===== src/rtl/bridge_cmd.sv =====
// Target-side mailbox responder: the host writes P0..P2 and a tagged CMD word,
// the block runs the command locally or through the core handshake, then posts STATUS.
module bridge_cmd #(
  parameter logic [31:0] BASE_ADDR      = 32'hF800_1000,
  parameter int          TIMEOUT_CYCLES = 1_000_000
) (
  input  logic        clk,
  input  logic        reset_n,
  input  logic [31:0] bridge_addr,
  input  logic        bridge_wr,
  input  logic [31:0] bridge_wr_data,
  input  logic        bridge_rd,
  output logic [31:0] bridge_rd_data,
  output logic        core_reset_n,
  output logic        core_cmd_valid,
  output logic [15:0] core_cmd_id,
  output logic [31:0] core_cmd_param0,
  output logic [31:0] core_cmd_param1,
  input  logic        core_cmd_done,
  input  logic [15:0] core_cmd_result,
  output logic        dataslot_all_complete,
  output logic [31:0] rtc_epoch,
  output logic [31:0] rtc_date,
  output logic [31:0] rtc_time,
  output logic        rtc_valid,
  output logic [1:0]  dbg_state
);

  // Core handshake: core_cmd_valid is a level held from dispatch until the cycle
  // after core_cmd_done (or the timeout); core_cmd_done is a one-cycle pulse only
  // honoured while waiting, with core_cmd_result sampled on that same cycle.
  typedef enum logic [1:0] {S_IDLE, S_DECODE, S_CORE_WAIT, S_COMPLETE} state_t;

  localparam int              CW      = (TIMEOUT_CYCLES > 2) ? $clog2(TIMEOUT_CYCLES) : 1;
  localparam logic [CW-1:0]   CNT_MAX = CW'(TIMEOUT_CYCLES - 1);
  localparam logic [15:0]     CMD_TAG = 16'h636D;
  localparam logic [31:0]     ST_BUSY = {16'h6275, 16'h0000};
  localparam logic [15:0]     ST_DONE = 16'h6370;

  state_t        state_q, state_d;
  logic [31:0]   rd_data_q, rd_data_d;
  logic [31:0]   status_q, status_d;
  logic [31:0]   p0_q, p0_d, p1_q, p1_d, p2_q, p2_d;
  logic [15:0]   id_q, id_d;
  logic          tag_ok_q, tag_ok_d;
  logic [15:0]   result_q, result_d;
  logic [CW-1:0] cnt_q, cnt_d;
  logic          core_reset_n_q, core_reset_n_d;
  logic          valid_q, valid_d;
  logic [15:0]   core_id_q, core_id_d;
  logic [31:0]   par0_q, par0_d, par1_q, par1_d;
  logic          all_done_q, all_done_d;
  logic [31:0]   epoch_q, epoch_d, date_q, date_d, time_q, time_d;
  logic          rtc_valid_q, rtc_valid_d;

  logic [31:0] offset;
  logic        in_win;
  logic [4:0]  off;

  assign offset = bridge_addr - BASE_ADDR;
  assign in_win = (offset < 32'h20);
  assign off    = offset[4:0];

  always_comb begin
    state_d        = state_q;
    rd_data_d      = rd_data_q;
    status_d       = status_q;
    p0_d           = p0_q;
    p1_d           = p1_q;
    p2_d           = p2_q;
    id_d           = id_q;
    tag_ok_d       = tag_ok_q;
    result_d       = result_q;
    cnt_d          = cnt_q;
    core_reset_n_d = core_reset_n_q;
    valid_d        = valid_q;
    core_id_d      = core_id_q;
    par0_d         = par0_q;
    par1_d         = par1_q;
    all_done_d     = 1'b0;
    epoch_d        = epoch_q;
    date_d         = date_q;
    time_d         = time_q;
    rtc_valid_d    = 1'b0;

    // Reads see register values from before this edge, so a read racing a
    // STATUS update returns the old word.
    if (bridge_rd && in_win) begin
      case (off)
        5'h04:   rd_data_d = status_q;
        5'h08:   rd_data_d = p0_q;
        5'h0C:   rd_data_d = p1_q;
        5'h10:   rd_data_d = p2_q;
        default: rd_data_d = 32'h0;
      endcase
    end

    if (bridge_wr && in_win && (state_q == S_IDLE || state_q == S_COMPLETE)) begin
      case (off)
        5'h08:   p0_d = bridge_wr_data;
        5'h0C:   p1_d = bridge_wr_data;
        5'h10:   p2_d = bridge_wr_data;
        default: ;
      endcase
    end

    case (state_q)
      S_IDLE: begin
        if (bridge_wr && in_win && off == 5'h00) begin
          id_d     = bridge_wr_data[15:0];
          tag_ok_d = (bridge_wr_data[31:16] == CMD_TAG);
          status_d = ST_BUSY;
          state_d  = S_DECODE;
        end
      end
      S_DECODE: begin
        state_d  = S_COMPLETE;
        result_d = 16'h0000;
        if (!tag_ok_q) begin
          result_d = 16'h0002;
        end else begin
          case (id_q)
            16'h0000: ;
            16'h0010: core_reset_n_d = 1'b0;
            16'h0011: core_reset_n_d = 1'b1;
            16'h0080, 16'h0082, 16'h008A: begin
              core_id_d = id_q;
              par0_d    = p0_q;
              par1_d    = p1_q;
              valid_d   = 1'b1;
              cnt_d     = '0;
              state_d   = S_CORE_WAIT;
            end
            16'h008F: all_done_d = 1'b1;
            16'h0090: begin
              epoch_d     = p0_q;
              date_d      = p1_q;
              time_d      = p2_q;
              rtc_valid_d = 1'b1;
            end
            default:  result_d = 16'h0001;
          endcase
        end
      end
      S_CORE_WAIT: begin
        cnt_d = cnt_q + 1'b1;
        // A done arriving on the final counted cycle still beats the timeout.
        if (core_cmd_done) begin
          result_d = core_cmd_result;
          valid_d  = 1'b0;
          state_d  = S_COMPLETE;
        end else if (cnt_q == CNT_MAX) begin
          result_d = 16'h0003;
          valid_d  = 1'b0;
          state_d  = S_COMPLETE;
        end
      end
      S_COMPLETE: begin
        status_d = {ST_DONE, result_q};
        state_d  = S_IDLE;
      end
      default: state_d = S_IDLE;
    endcase
  end

  always_ff @(posedge clk or negedge reset_n) begin
    if (!reset_n) begin
      state_q        <= S_IDLE;
      rd_data_q      <= '0;
      status_q       <= '0;
      p0_q           <= '0;
      p1_q           <= '0;
      p2_q           <= '0;
      id_q           <= '0;
      tag_ok_q       <= 1'b0;
      result_q       <= '0;
      cnt_q          <= '0;
      core_reset_n_q <= 1'b0;
      valid_q        <= 1'b0;
      core_id_q      <= '0;
      par0_q         <= '0;
      par1_q         <= '0;
      all_done_q     <= 1'b0;
      epoch_q        <= '0;
      date_q         <= '0;
      time_q         <= '0;
      rtc_valid_q    <= 1'b0;
    end else begin
      state_q        <= state_d;
      rd_data_q      <= rd_data_d;
      status_q       <= status_d;
      p0_q           <= p0_d;
      p1_q           <= p1_d;
      p2_q           <= p2_d;
      id_q           <= id_d;
      tag_ok_q       <= tag_ok_d;
      result_q       <= result_d;
      cnt_q          <= cnt_d;
      core_reset_n_q <= core_reset_n_d;
      valid_q        <= valid_d;
      core_id_q      <= core_id_d;
      par0_q         <= par0_d;
      par1_q         <= par1_d;
      all_done_q     <= all_done_d;
      epoch_q        <= epoch_d;
      date_q         <= date_d;
      time_q         <= time_d;
      rtc_valid_q    <= rtc_valid_d;
    end
  end

  assign bridge_rd_data        = rd_data_q;
  assign core_reset_n          = core_reset_n_q;
  assign core_cmd_valid        = valid_q;
  assign core_cmd_id           = core_id_q;
  assign core_cmd_param0       = par0_q;
  assign core_cmd_param1       = par1_q;
  assign dataslot_all_complete = all_done_q;
  assign rtc_epoch             = epoch_q;
  assign rtc_date              = date_q;
  assign rtc_time              = time_q;
  assign rtc_valid             = rtc_valid_q;
  assign dbg_state             = state_q;

endmodule

===== config.mk =====
export PLATFORM = asap7
export DESIGN_NAME = bridge_cmd
export DESIGN_NICKNAME = d
export VERILOG_FILES = /design/src/rtl/bridge_cmd.sv
export SDC_FILE = /design/constraint.sdc
export NUM_CORES = 1
export LEC_CHECK = 0
export ABC_AREA = 1
export BUFFER_PORTS_ARGS = -buffer_cell BUFx2_ASAP7_75t_R
export CORE_MARGIN = 1.5
export CORE_UTILIZATION = 40
export CORNER = BC
export DETAILED_ROUTE_END_ITERATION = 8
export GPL_TIMING_DRIVEN = 0
export PLACE_DENSITY = 0.75
export SYNTH_ARGS = -nofsm -noshare
export SYNTH_HDL_FRONTEND = slang
export SYNTH_SLANG_ARGS = --single-unit

===== constraint.sdc =====
# times in ps, capacitances in fF
create_clock -name clk -period 260 [get_ports clk]
set_input_delay 52 -clock clk [delete_from_list [all_inputs] [get_ports clk]]
set_output_delay 52 -clock clk [all_outputs]
set_load 2 [all_outputs]

* Word-level counts from Yosys, hierarchy flattened
Cells that the tools add are included.
** Word-level totals
- Output and inout bits :: 214
- Bits in registers :: 395
- Input port bits :: 85
** Operators by class
- Reduce and logical (&&, ||, !) cells :: 25
- $lt $le $gt $ge :: 1
- Equal/unequal tests :: 20
- Add/subtract/negate cells :: 2
- Mux-type cells :: 29
** Operators with widths (number)
- case mux 32 bit (4 select lines) :: 1
- == test 16 x 8 -> 1 bit (second input constant) :: 5
- case mux 32 bit (2 select lines) :: 1
- 2-to-1 mux 20 bit :: 2
- case mux 20 bit (2 select lines) :: 1
- == test 16 x 5 -> 1 bit (second input constant) :: 2
- < comparator 32 x 6 -> 1 bit (second input constant) :: 1
- 2-to-1 mux 16 bit :: 2
- 2-to-1 mux 32 bit :: 1
- case mux 16 bit (2 select lines) :: 1
- subtractor 32 bit (second input constant) :: 1
- adder 20 x 1 -> 20 bit (second input constant) :: 1
- == test 20 bit (second input constant) :: 1
- == test 16 x 15 -> 1 bit (second input constant) :: 1
- zero test 16 bit :: 1
- AND reduction 2 bit :: 7
- 2-to-1 mux 1 bit :: 13
- AND reduction 3 bit :: 4
- == test 5 x 4 -> 1 bit (second input constant) :: 2
- 2-to-1 mux 2 bit :: 4
- case mux 2 bit (4 select lines) :: 1
- OR reduction 8 bit :: 1
- nonzero test 2 bit :: 3
- == test 5 x 3 -> 1 bit (second input constant) :: 1
- other kinds (13) :: 19

* Depth between registers and ports, before layout
Gate-level depths: netlist of the first run.
- Depth in word-level cells :: 6
- Mapped depth :: 14
- Gate-level depth less buffers :: 13

* Least setup slack after synthesis of the first run
No wires, ideal clock.
- Path type :: in2reg
- Start point :: in bridge_addr[27]
- End point :: reg status_q[10]
- Required time :: 244.7 ps
- Arrival :: 254.1 ps
- Path slack :: -9.3 ps
- Cell stages on the path :: 12
- Path buffers :: 2
- Cell sequence :: BUFx3 > AND2x2 > NAND2x1 > NAND2x1 > OA21x2 > NOR2x1 > NAND3x1 > NOR2x2 > NAND3x2 > AOI21x1 > BUFx6f > OAI21x1
** Between the ends
- Cells in the longest elaborated chain, start to end :: 6
** Ends and longest elaborated chain
- start, declared :: RTL line 9 : input logic [31:0] bridge_addr,
- subtractor 32 bit :: RTL line 60 : assign offset = bridge_addr - BASE_ADDR;
- < comparator 32 x 6 -> 1 bit :: RTL line 61 : assign in_win = (offset < 32'h20);
- logical AND 1 bit (2 in series) :: RTL line 109 : if (bridge_wr && in_win && off == 5'h00) begin
- != test 2 x 1 -> 1 bit (no line)
- AND reduction 2 bit (no line)
- end signal, assigned :: RTL line 191 : status_q <= status_d;
- end, declared :: RTL line 42 : logic [31:0] status_q, status_d;
Every way passes these cells.
A chain may end at the register's enable or synchronous reset.

* Worst setup path after layout of the first run
- Start point :: reg id_q[9]
- End point :: reg epoch_q[11] (netlist: rtc_epoch[11])
** Between the ends
- Cells in the longest elaborated chain, start to end :: 2
** Ends and longest elaborated chain
- start, declared :: RTL line 44 : logic [15:0] id_q, id_d;
- start signal, assigned :: RTL line 195 : id_q <= id_d;
- == test 16 x 8 -> 1 bit :: RTL line 122 : case (id_q)
- AND reduction 3 bit (no line)
- end signal, assigned :: RTL line 205 : epoch_q <= epoch_d;
- end, declared :: RTL line 53 : logic [31:0] epoch_q, epoch_d, date_q, date_d, time_q, time_d;
Every way passes these cells.

==> results of run 1 <==
## flip-flops by register name, indices dropped and copies added, names as in the netlist
signal	cells
core_cmd_param0	32
result_q	16
p0_q	32
dbg_state	2
core_reset_n	1
rtc_epoch	32
id_q	16
core_cmd_param1	32
rtc_date	32
bridge_rd_data	32
tag_ok_q	1
rtc_valid	1
rtc_time	32
cnt_q	20
dataslot_all_complete	1
core_cmd_id	16
p2_q	32
status_q	19
core_cmd_valid	1
p1_q	32
## kinds of logic after synthesis
group,Yosys count
buffers and inverters,550
flip-flops,382
other,1
XOR/XNOR,6
AO/OA/AOI/OAI,574
AND/OR/NAND/NOR,388
## placed cells by master, fill, tap and decap left out, types with 21 or more instances in the layout
cell type    count
INVx1          447
AO221x1         31
BUFx2          391
NOR2x1         227
TIEHIx1        382
OAI21x1        261
DFFASRHQNx1    382
BUFx3           28
AND2x2          29
AO21x1         197
NAND2x1         56
AO22x1          26
AND3x1          21
## final cells by class
| class | instances | area [µm²] | area share |
|---|---|---|---|
| clock buffers | 27 | 7.04 | 0.0213 |
| well taps | 241 | 7.03 | 0.0213 |
| clock inverters | 9 | 1.02 | 0.00309 |
| flip-flops and latches | 382 | 145 | 0.439 |
| inverters | 450 | 19.7 | 0.0598 |
| plain buffers | 100 | 8.28 | 0.0251 |
| multi-input cells | 968 | 99.9 | 0.303 |
| repair buffers | 333 | 25.4 | 0.0771 |
| tie cells | 382 | 16.7 | 0.0506 |
## worst min-delay path by stage
stage / startpoint / to / slack, ps
final: core_cmd_result[2] / result_q[2] / 0.4
after global routing: core_cmd_result[13] / result_q[13] / 0.1
after CTS: core_cmd_result[14] / result_q[14] / 0.05
after detailed placement: core_cmd_id[7] / core_cmd_id[7] / 38
after global placement: core_cmd_id[7] / core_cmd_id[7] / 38
after floorplan: reset_n / bridge_rd_data[0] / 35
## Yosys cell counts, drive strengths merged
cell type	count	share of area
INV	450	0.073
DFFASRHQN	382	0.53
OAI21	261	0.11
NOR2	235	0.077
AO21	197	0.063
BUF	100	0.028
NAND2	59	0.020
AO221	31	0.017
AND2	30	0.0096
AO22	26	0.013
AND3	21	0.0068
AO32	19	0.0081
OA21	19	0.0071
AOI21	16	0.0069
NAND3	15	0.0098
AND4	10	0.0038
AND5	8	0.0034
OR2	5	0.0016
XOR2	4	0.0024
OAI22	3	0.0016
NOR3	2	0.0012
XNOR2	2	0.0012
OA211	1	0.00043
OA22	1	0.00054
OR3	1	0.00032
OR4	1	0.00038
OR5	1	0.00043
TIEHI	1	0.00016
## stage by stage
stage               TNS [ps]  setup WS [ps]  hold WS (ps)   util
finish                     0          0.378         0.380  0.489
global route            -148          -6.38         0.120  0.489
CTS                        0          0.372        0.0546  0.487
detailed placement     -6494          -49.8          37.7  0.472
global placement     -107303           -288          37.6  0.471
floorplan              -50.8          -5.08          35.1      -
## power by group through the flow
stage / clock, mW / combinational [mW] / sequential, mW
after CTS: 1.57 / 0.721 / 1.44
final: 1.57 / 0.739 / 1.44
after global placement: 0 / 0.681 / 1.48
after global routing: 1.63 / 0.777 / 1.44
after detailed placement: 0 / 0.698 / 1.48
after floorplan: 0 / 0.536 / 1.47
## worst reg2reg max path, stage by stage (launching register included)
cell and delay (ps):
DFFASRHQNx1 45, AND4x1 25, NAND2x1 9, NOR2x1 17
AND2x2 21, AND5x1 35, BUFx2 29, BUFx2 36
NOR2x1 19, AO21x1 18
## routing by layer
layer  global-route usage  vias to the layer above  wire length [µm]
M1                      -                     7046                 -
M2                  0.223                    11100              2390
M3                  0.209                     1648              3580
M4                 0.0300                      240               937
M5                 0.0247                        6               266
M6                      0                        0                 3
M7                      0                        -                 0
## timing repair
action,in CTS,in global routing
endpoints found under the hold margin,68,6
hold buffers,22,6
cloned,0,0
endpoints found under the setup margin,69,160
setup buffers,2,3
resized for setup,11,21
pin swaps,0,1
==> reports/summary.txt, run 1 <==
status -> complete, but fails checks
failing checks -> max-slew violations
clock skew after layout -> 9.93 ps
Compound-Gate Fraction of Synth Area -> 0.229
worst path cell trace -> AND4x1 > NAND2x1 > NOR2x1 > AND2x2 > AND5x1 > BUFx2 > BUFx2 > NOR2x1 > AO21x1
crit-path max FO -> 10
Final #Nets -> 2,722
Crit-path slowest cell -> DFFASRHQNx1
Max Root-Sink Buffers -> 3
total gr overflow -> 0
Comb pwr share -> 0.197
Crit path required time -> 325 ps
final hold violation count -> 0
# diodes -> 0
synthesized area per cell -> 0.143 µm²
Die X -> 29.1 µm
Post-DRT Antenna Nets -> 0
Port Buffers -> 297
achievable clock frequency -> 3850 MHz
H-tree depth -> 1
sw frac -> 0.358
WP buf/inv -> 2
Worst Tran Pin Value -> 345 ps
reg2reg end -> rtc_epoch[11]
# rows -> 96
Sequential Power Share -> 0.385
hold path cells -> 3
Die Ht -> 29.1 µm
total power draw -> 3.75 mW
fin crit period -> 260 ps
Crit path depth -> 9
synth warn -> 1
Internal -> 2.41 mW
Clk Latency, worst-skew pair -> 74 ps
global-route wire length before repair -> 10.7 mm
sw power -> 1.34 mW
vias per cell -> 6.91
Starting DRT DRC Count -> 507
cells after synthesis -> 1,901
Area Overhead vs Synth -> 21.3%
Placement Cell Area -> 319 µm²
Unique masters post-synth -> 36
vias in the first global route -> 18,100
gr usage total -> 0.0995
startpoint types -> register
largest family of logic cells by synthesized area -> compound AO/OA/AOI/OAI gates
max-cap violations -> 0
Final Cell Area -> 330 µm²
Clock power frac -> 0.418
Critical Path Max Stage Delay -> 45 ps
largest net degree at the start of global routing -> 134
Pwr per Cell Area -> 11,400 mW/mm²
area share of xor/xnor cells in the synthesized design -> 0.00354
routed len/inst -> 2.48 µm
FF-to-FF path depth -> 9
share of layout cells above drive strength 1 -> 0.207
slew margin rel. -> -0.0775
Worst-path clk slew -> 23 ps
Core ar. -> 675 µm²
FF+latch count, synth -> 382
Pleak -> 159 nW
First-pass DRT Iterations -> 4
Initial Utilization -> 0.403
Post-Syn Area -> 272 µm²
fillers -> 3,435
DRC -> 0
reg2reg setup slack -> 0.4 ps
CP endpoint kind -> register
sequential area share after synthesis -> 0.532
Hold Crit Class -> input port to register
vias -> 20,000
delay-heaviest family, CP -> simple AND/OR/NAND/NOR gates
Final Setup Violations -> 0
simple-gate area share of the yosys netlist -> 0.134
reg2reg start -> id_q[9]
RSZ-0062 raised after global routing -> yes
CTS tree -> built
fin cells -> 2,892
die area -> 845 µm²
crit path launch -> id_q[9]
HPWL Detailed -> 5.68 mm
Final period util -> 0.999
adder-cell share of the synthesized area -> 0
CTS root buf -> BUFx8
CP endpoint -> rtc_epoch[11]
RD Place Congestion -> 0.585
worst vdd ir -> 5990 µV
placed cell count -> 2,823
WS Path Type -> register to register
Pins Over Slew Limit -> 63
# clock sinks -> 382
Top-Level Pins -> 299
CP arrival -> 325 ps
drt total wl -> 7.18 mm
CTS buffer count -> 20
No activity file was read; power rests on OpenSTA's default activity.
==> inputs of run 2 (changes only) <==
--- a/config.mk
+++ b/config.mk
@@ -13,6 +13,7 @@
 export DETAILED_ROUTE_END_ITERATION = 8
 export GPL_TIMING_DRIVEN = 0
 export PLACE_DENSITY = 0.75
+export SETUP_SLACK_MARGIN = 5.0
 export SYNTH_ARGS = -nofsm -noshare
 export SYNTH_HDL_FRONTEND = slang
 export SYNTH_SLANG_ARGS = --single-unit
==> reports/summary.txt, run 2 (synthesized netlist as in run 1, its figures left out) <==
die area -> 845 µm²
Core ar. -> 675 µm²
Comb pwr share -> 0.198
Worst-path clk slew -> 22 ps
total power draw -> 3.77 mW
Final #Nets -> 2,714
Die Ht -> 29.1 µm
fin crit period -> 251 ps
Placement Cell Area -> 320 µm²
Clock power frac -> 0.420
largest net degree at the start of global routing -> 120
H-tree depth -> 1
CP endpoint kind -> register
reg2reg end -> core_cmd_param0[31]
achievable clock frequency -> 3990 MHz
Crit-path slowest cell -> DFFASRHQNx1
total gr overflow -> 0
RSZ-0062 raised after global routing -> yes
Clk Latency, worst-skew pair -> 71 ps
routed length on M2 -> 2.39 mm
Final period util -> 0.964
gr usage total -> 0.0992
Hold Crit Class -> input port to register
Crit path required time -> 312 ps
Die X -> 29.1 µm
Pleak -> 163 nW
Final Cell Area -> 332 µm²
crit-path max FO -> 10
reg2reg setup slack -> 9 ps
reg2reg start -> id_q[15]
slew margin rel. -> 0.0245
Final Setup Violations -> 0
vias in the first global route -> 17,800
CTS buffer count -> 20
sw frac -> 0.360
Pwr per Cell Area -> 11,400 mW/mm²
drt total wl -> 7.18 mm
routed wl M3 -> 3.61 mm
commonest non-fill, non-tap cell in the layout -> INVx1
Critical Path Max Stage Delay -> 45 ps
share of layout cells above drive strength 1 -> 0.206
WS Path Type -> register to register
Pins Over Slew Limit -> 0
worst path cell trace -> AND4x1 > NAND2x1 > NOR2x1 > AND4x1 > NAND2x1 > NOR2x1 > BUFx6f > BUFx4f > AO21x1
HPWL Detailed -> 5.65 mm
worst vdd ir -> 6470 µV
Starting DRT DRC Count -> 442
placed cell count -> 2,823
Post-DRT Antenna Nets -> 0
Max Root-Sink Buffers -> 3
# diodes -> 0
clock skew after layout -> 8.03 ps
First-pass DRT Iterations -> 4
DRC -> 0
Top-Level Pins -> 299
CTS tree -> built
vias per cell -> 6.86
pre-CTS WS -> -50.1 ps
startpoint types -> register
CP endpoint -> core_cmd_param0[31]
sw power -> 1.36 mW
Area Overhead vs Synth -> 21.9%
most frequent cells in the layout -> INVx1, DFFASRHQNx1, TIEHIx1
RD Place Congestion -> 0.578
Port Buffers -> 297
# clock sinks -> 382
final hold violation count -> 0
crit path launch -> id_q[15]
vias -> 19,800
routed len/inst -> 2.49 µm
PnR worst setup slack -> 9.25 ps
Worst Tran Pin Value -> 312 ps
Internal -> 2.41 mW
# rows -> 96
max-cap violations -> 0
global-route wire length before repair -> 10.7 mm
Initial Utilization -> 0.403
fin cells -> 2,884
CTS root buf -> BUFx8
Sequential Power Share -> 0.382
FF-to-FF path depth -> 9
CP arrival -> 303 ps
status -> finished clean
WL M4 -> 936 µm
[run 2: power by group through the flow]
stage	registers, mW	clock network (mW)	logic, mW
global route	1.44	1.65	0.788
global placement	1.48	0	0.680
detailed placement	1.48	0	0.699
CTS	1.44	1.59	0.729
finish	1.44	1.58	0.747
floorplan	1.47	0	0.536
[run 2: worst min-delay path by stage]
stage	from	to	depth (start not counted)
after CTS	bridge_wr_data[25]	p1_q[25]	3
final	bridge_wr_data[27]	p2_q[27]	3
after global routing	bridge_wr_data[27]	p2_q[27]	3
after global placement	core_cmd_id[7]	core_cmd_id[7]	1
after detailed placement	core_cmd_id[7]	core_cmd_id[7]	1
after floorplan	reset_n	bridge_rd_data[0]	0
[run 2: worst max-delay path: cells and delay by family (launching register included)]
kind / cells / cell delay [ps]
flops: 1 / 45
compound gates: 1 / 17
buf+inv: 2 / 45
simple gates: 6 / 111
[run 2: area by class of cell]
type                    count  area, µm²
tie cells                 382       16.7
well taps                 241       7.03
fillers                  3313        343
repair buffers            325       25.2
flip-flops and latches    382        145
clock inverters            10       1.39
clock buffers              26       7.03
multi-input cells         968        100
plain buffers             100       9.56
inverters                 450       19.8
[run 2: per-stage QoR]
step / hold slack (ps) / TNS (ps) / util
floorplan: 35.1 / -47.6 / -
global placement: 37.6 / -106387 / 0.472
detailed placement: 37.4 / -6028 / 0.474
CTS: 1.70 / 0 / 0.489
global route: 0.307 / 0 / 0.491
finish: 1.61 / 0 / 0.491
[run 2: per-layer routing]
metal  vias to the layer above  track usage
M7                           -            0
M6                           0            0
M5                           4       0.0226
M4                         225       0.0309
M3                        1560        0.209
M2                       11000        0.222
M1                        7029            -
[run 2: what timing repair did]
item / in CTS / in global routing
hold buffers: 21 / 0
endpoints found under the hold margin: 57 / 0
resized for setup: 11 / 45
pin swaps: 0 / 3
setup buffers: 3 / 0
gates cloned: 0 / 0
setup endpoints to repair: 111 / 199
==> inputs of run 3 (changes only) <==
--- a/config.mk
+++ b/config.mk
@@ -5,13 +5,11 @@
 export SDC_FILE = /design/constraint.sdc
 export NUM_CORES = 1
 export LEC_CHECK = 0
-export ABC_AREA = 1
 export BUFFER_PORTS_ARGS = -buffer_cell BUFx2_ASAP7_75t_R
 export CORE_MARGIN = 1.5
 export CORE_UTILIZATION = 40
 export CORNER = BC
 export DETAILED_ROUTE_END_ITERATION = 8
-export GPL_TIMING_DRIVEN = 0
 export PLACE_DENSITY = 0.75
 export SETUP_SLACK_MARGIN = 5.0
 export SYNTH_ARGS = -nofsm -noshare
==> reports/summary.txt, run 3 <==
cells after synthesis -> 1,842
Starting DRT DRC Count -> 437
Pleak -> 179 nW
max-cap violations -> 0
Worst Tran Pin Value -> 200 ps
total power draw -> 3.19 mW
sequential area share after synthesis -> 0.540
synth warn -> 1
Die Ht -> 28.9 µm
Die X -> 28.9 µm
Final #Nets -> 2,637
Hold Crit Class -> input port to register
Core ar. -> 663 µm²
hold path startpoint -> bridge_wr_data[0]
Post-DRT Antenna Nets -> 0
CP endpoint kind -> output port
CP arrival -> 200 ps
CTS root buf -> BUFx8
Crit-path slowest cell -> DFFASRHQNx1
crit path launch -> dbg_state[1]
worst vdd ir -> 5240 µV
vias -> 20,100
final hold violation count -> 0
RD Place Congestion -> 0.609
Area Overhead vs Synth -> 21.4%
H-tree depth -> 1
worst path cell trace -> INVx2 > BUFx3 > BUFx2
synth top area cells -> DFFASRHQNx1, OA21x2, INVx1, NAND2x1, AO21x1
synthesized area per cell -> 0.146 µm²
fillers -> 3,288
hold path cells -> 2
routed length on M2 -> 2.36 mm
# clock sinks -> 382
Crit path required time -> 208 ps
vias per cell -> 7.18
reg2reg start -> id_q[3]
Pins Over Slew Limit -> 0
Most used DFF post-synth -> DFFASRHQNx1
Top-Level Pins -> 299
Crit path depth -> 3
Worst-path clk slew -> 18 ps
share of layout cells above drive strength 1 -> 0.356
status -> finished clean
WP buf/inv -> 3
startpoint types -> register
Pwr per Cell Area -> 9800 mW/mm²
Port Buffers -> 298
FF+latch count, synth -> 382
fin crit period -> 252 ps
CTS buffer count -> 21
Synth async-reset ratio -> 1.00
drt total wl -> 7.11 mm
total gr overflow -> 0
Unique masters post-synth -> 38
Clk Latency, worst-skew pair -> 73 ps
most common cell in the synthesized netlist -> DFFASRHQNx1
CTS tree -> built
clock skew after layout -> 9.60 ps
slew margin rel. -> 0.374
# diodes -> 0
routed wl M3 -> 3.33 mm
Yosys top cell by area -> DFFASRHQNx1
gr usage total -> 0.0991
fin cells -> 2,803
Final period util -> 0.968
global-route wire length before repair -> 10.5 mm
First-pass DRT Iterations -> 4
placed cell count -> 2,724
Post-synth top cells -> DFFASRHQNx1, INVx1, OA21x2
largest net degree at the start of global routing -> 82
die area -> 835 µm²
achievable clock frequency -> 3970 MHz
RSZ-0062 raised after global routing -> yes
Final Setup Violations -> 0
WL M4 -> 1.04 mm
DRC -> 0
post-synth top area share -> 0.540
Post-Syn Area -> 268 µm²
routed len/inst -> 2.54 µm
Initial Utilization -> 0.404
FF-to-FF path depth -> 7
Max Root-Sink Buffers -> 3
WS Path Type -> register to output port
delay-heaviest family, CP -> flip-flops
most frequent cells in the layout -> DFFASRHQNx1, TIEHIx1, INVx1
vias in the first global route -> 17,900
HPWL Detailed -> 5.58 mm
# rows -> 95
Critical Path Max Stage Delay -> 64 ps
crit-path max FO -> 18
run 3: cell types whose count changed in the layout (fill, tap and decap cells not counted), moves of 66 or more:
| cell | before | now |
|---|---|---|
| INVx1 | 446 | 380 |
| NAND2x1 | 56 | 177 |
| OA21x2 | 19 | 316 |
| NOR2x1 | 224 | 17 |
| OAI21x1 | 261 | 10 |
| AO21x1 | 197 | 117 |
run 3: cell type report:
class                           instances  area (µm²)  share of cell area
Clock buffer                           29        7.73              0.0237
Clock inverter                          7       0.875             0.00269
Inverter                              383        16.8              0.0516
Multi-Input combinational cell        957        97.3               0.299
Sequential cell                       382         145               0.445
Tap cell                              238        6.94              0.0213
Tie cell                              382        16.7              0.0513
Timing Repair Buffer                  425        34.4               0.106
run 3: stage by stage:
stage               utilization  worst slack (ps)  hold slack (ps)  TNS [ps]  instance area [µm²]
global placement          0.473             -4.25             37.3     -41.7                  314
finish                    0.491              8.42             1.94         0                  326
detailed placement        0.473             -5.69             37.4     -61.0                  314
CTS                       0.490              7.40           0.0643         0                  325
floorplan                     -              21.8             35.1         0                  285
global route              0.491              3.99           0.0478         0                  326
run 3: final timing paths:
| kind | to | slack (ps) |
|---|---|---|
| min in group asynchronous | core_cmd_id[11] | 5 |
| hold / removal | p2_q[0] | 2 |
| setup reg to reg | rtc_date[20] | 9 |
| hold reg to reg | core_cmd_id[7] | 38 |
| max in group asynchronous | core_cmd_param0[4] | 129 |
| setup / recovery | dbg_state[1] | 8 |
run 3: what timing repair did:
item                       CTS  global route
hold buffers                39             2
setup buffers                0             2
setup endpoints to repair    0            71
hold endpoints to repair    95             5
resized for setup            0             8
run 3: layer usage:
metal | part of all wire | track usage
M7 | 0 | 0
M6 | 0 | 0
M5 | 0.055 | 0.0316
M4 | 0.15 | 0.0311
M3 | 0.47 | 0.196
M2 | 0.33 | 0.230
run 3: worst reg2reg max path: stages, from the launching register on:
cell and delay (ps):
DFFASRHQNx1 52, NAND3x1 13, OR5x1 45, OR3x4 45
BUFx6f 20, BUFx6f 24, NAND2x1 19, OA21x2 17
run 3: cell families after synthesis:
| group | after synthesis | share of synthesized area |
|---|---|---|
| compound gates | 580 | 0.231 |
| buf+inv | 502 | 0.0973 |
| flops | 382 | 0.540 |
| simple gates | 375 | 0.131 |
| xor+xnor | 2 | 0.00120 |
| other cells | 1 | 0.000163 |
run 3: power breakdown:
part | internal, mW | total [mW] | switching, mW
logic | 0.0757 | 0.249 | 0.173
clock network | 0.853 | 1.64 | 0.791
registers | 1.29 | 1.30 | 0.00479
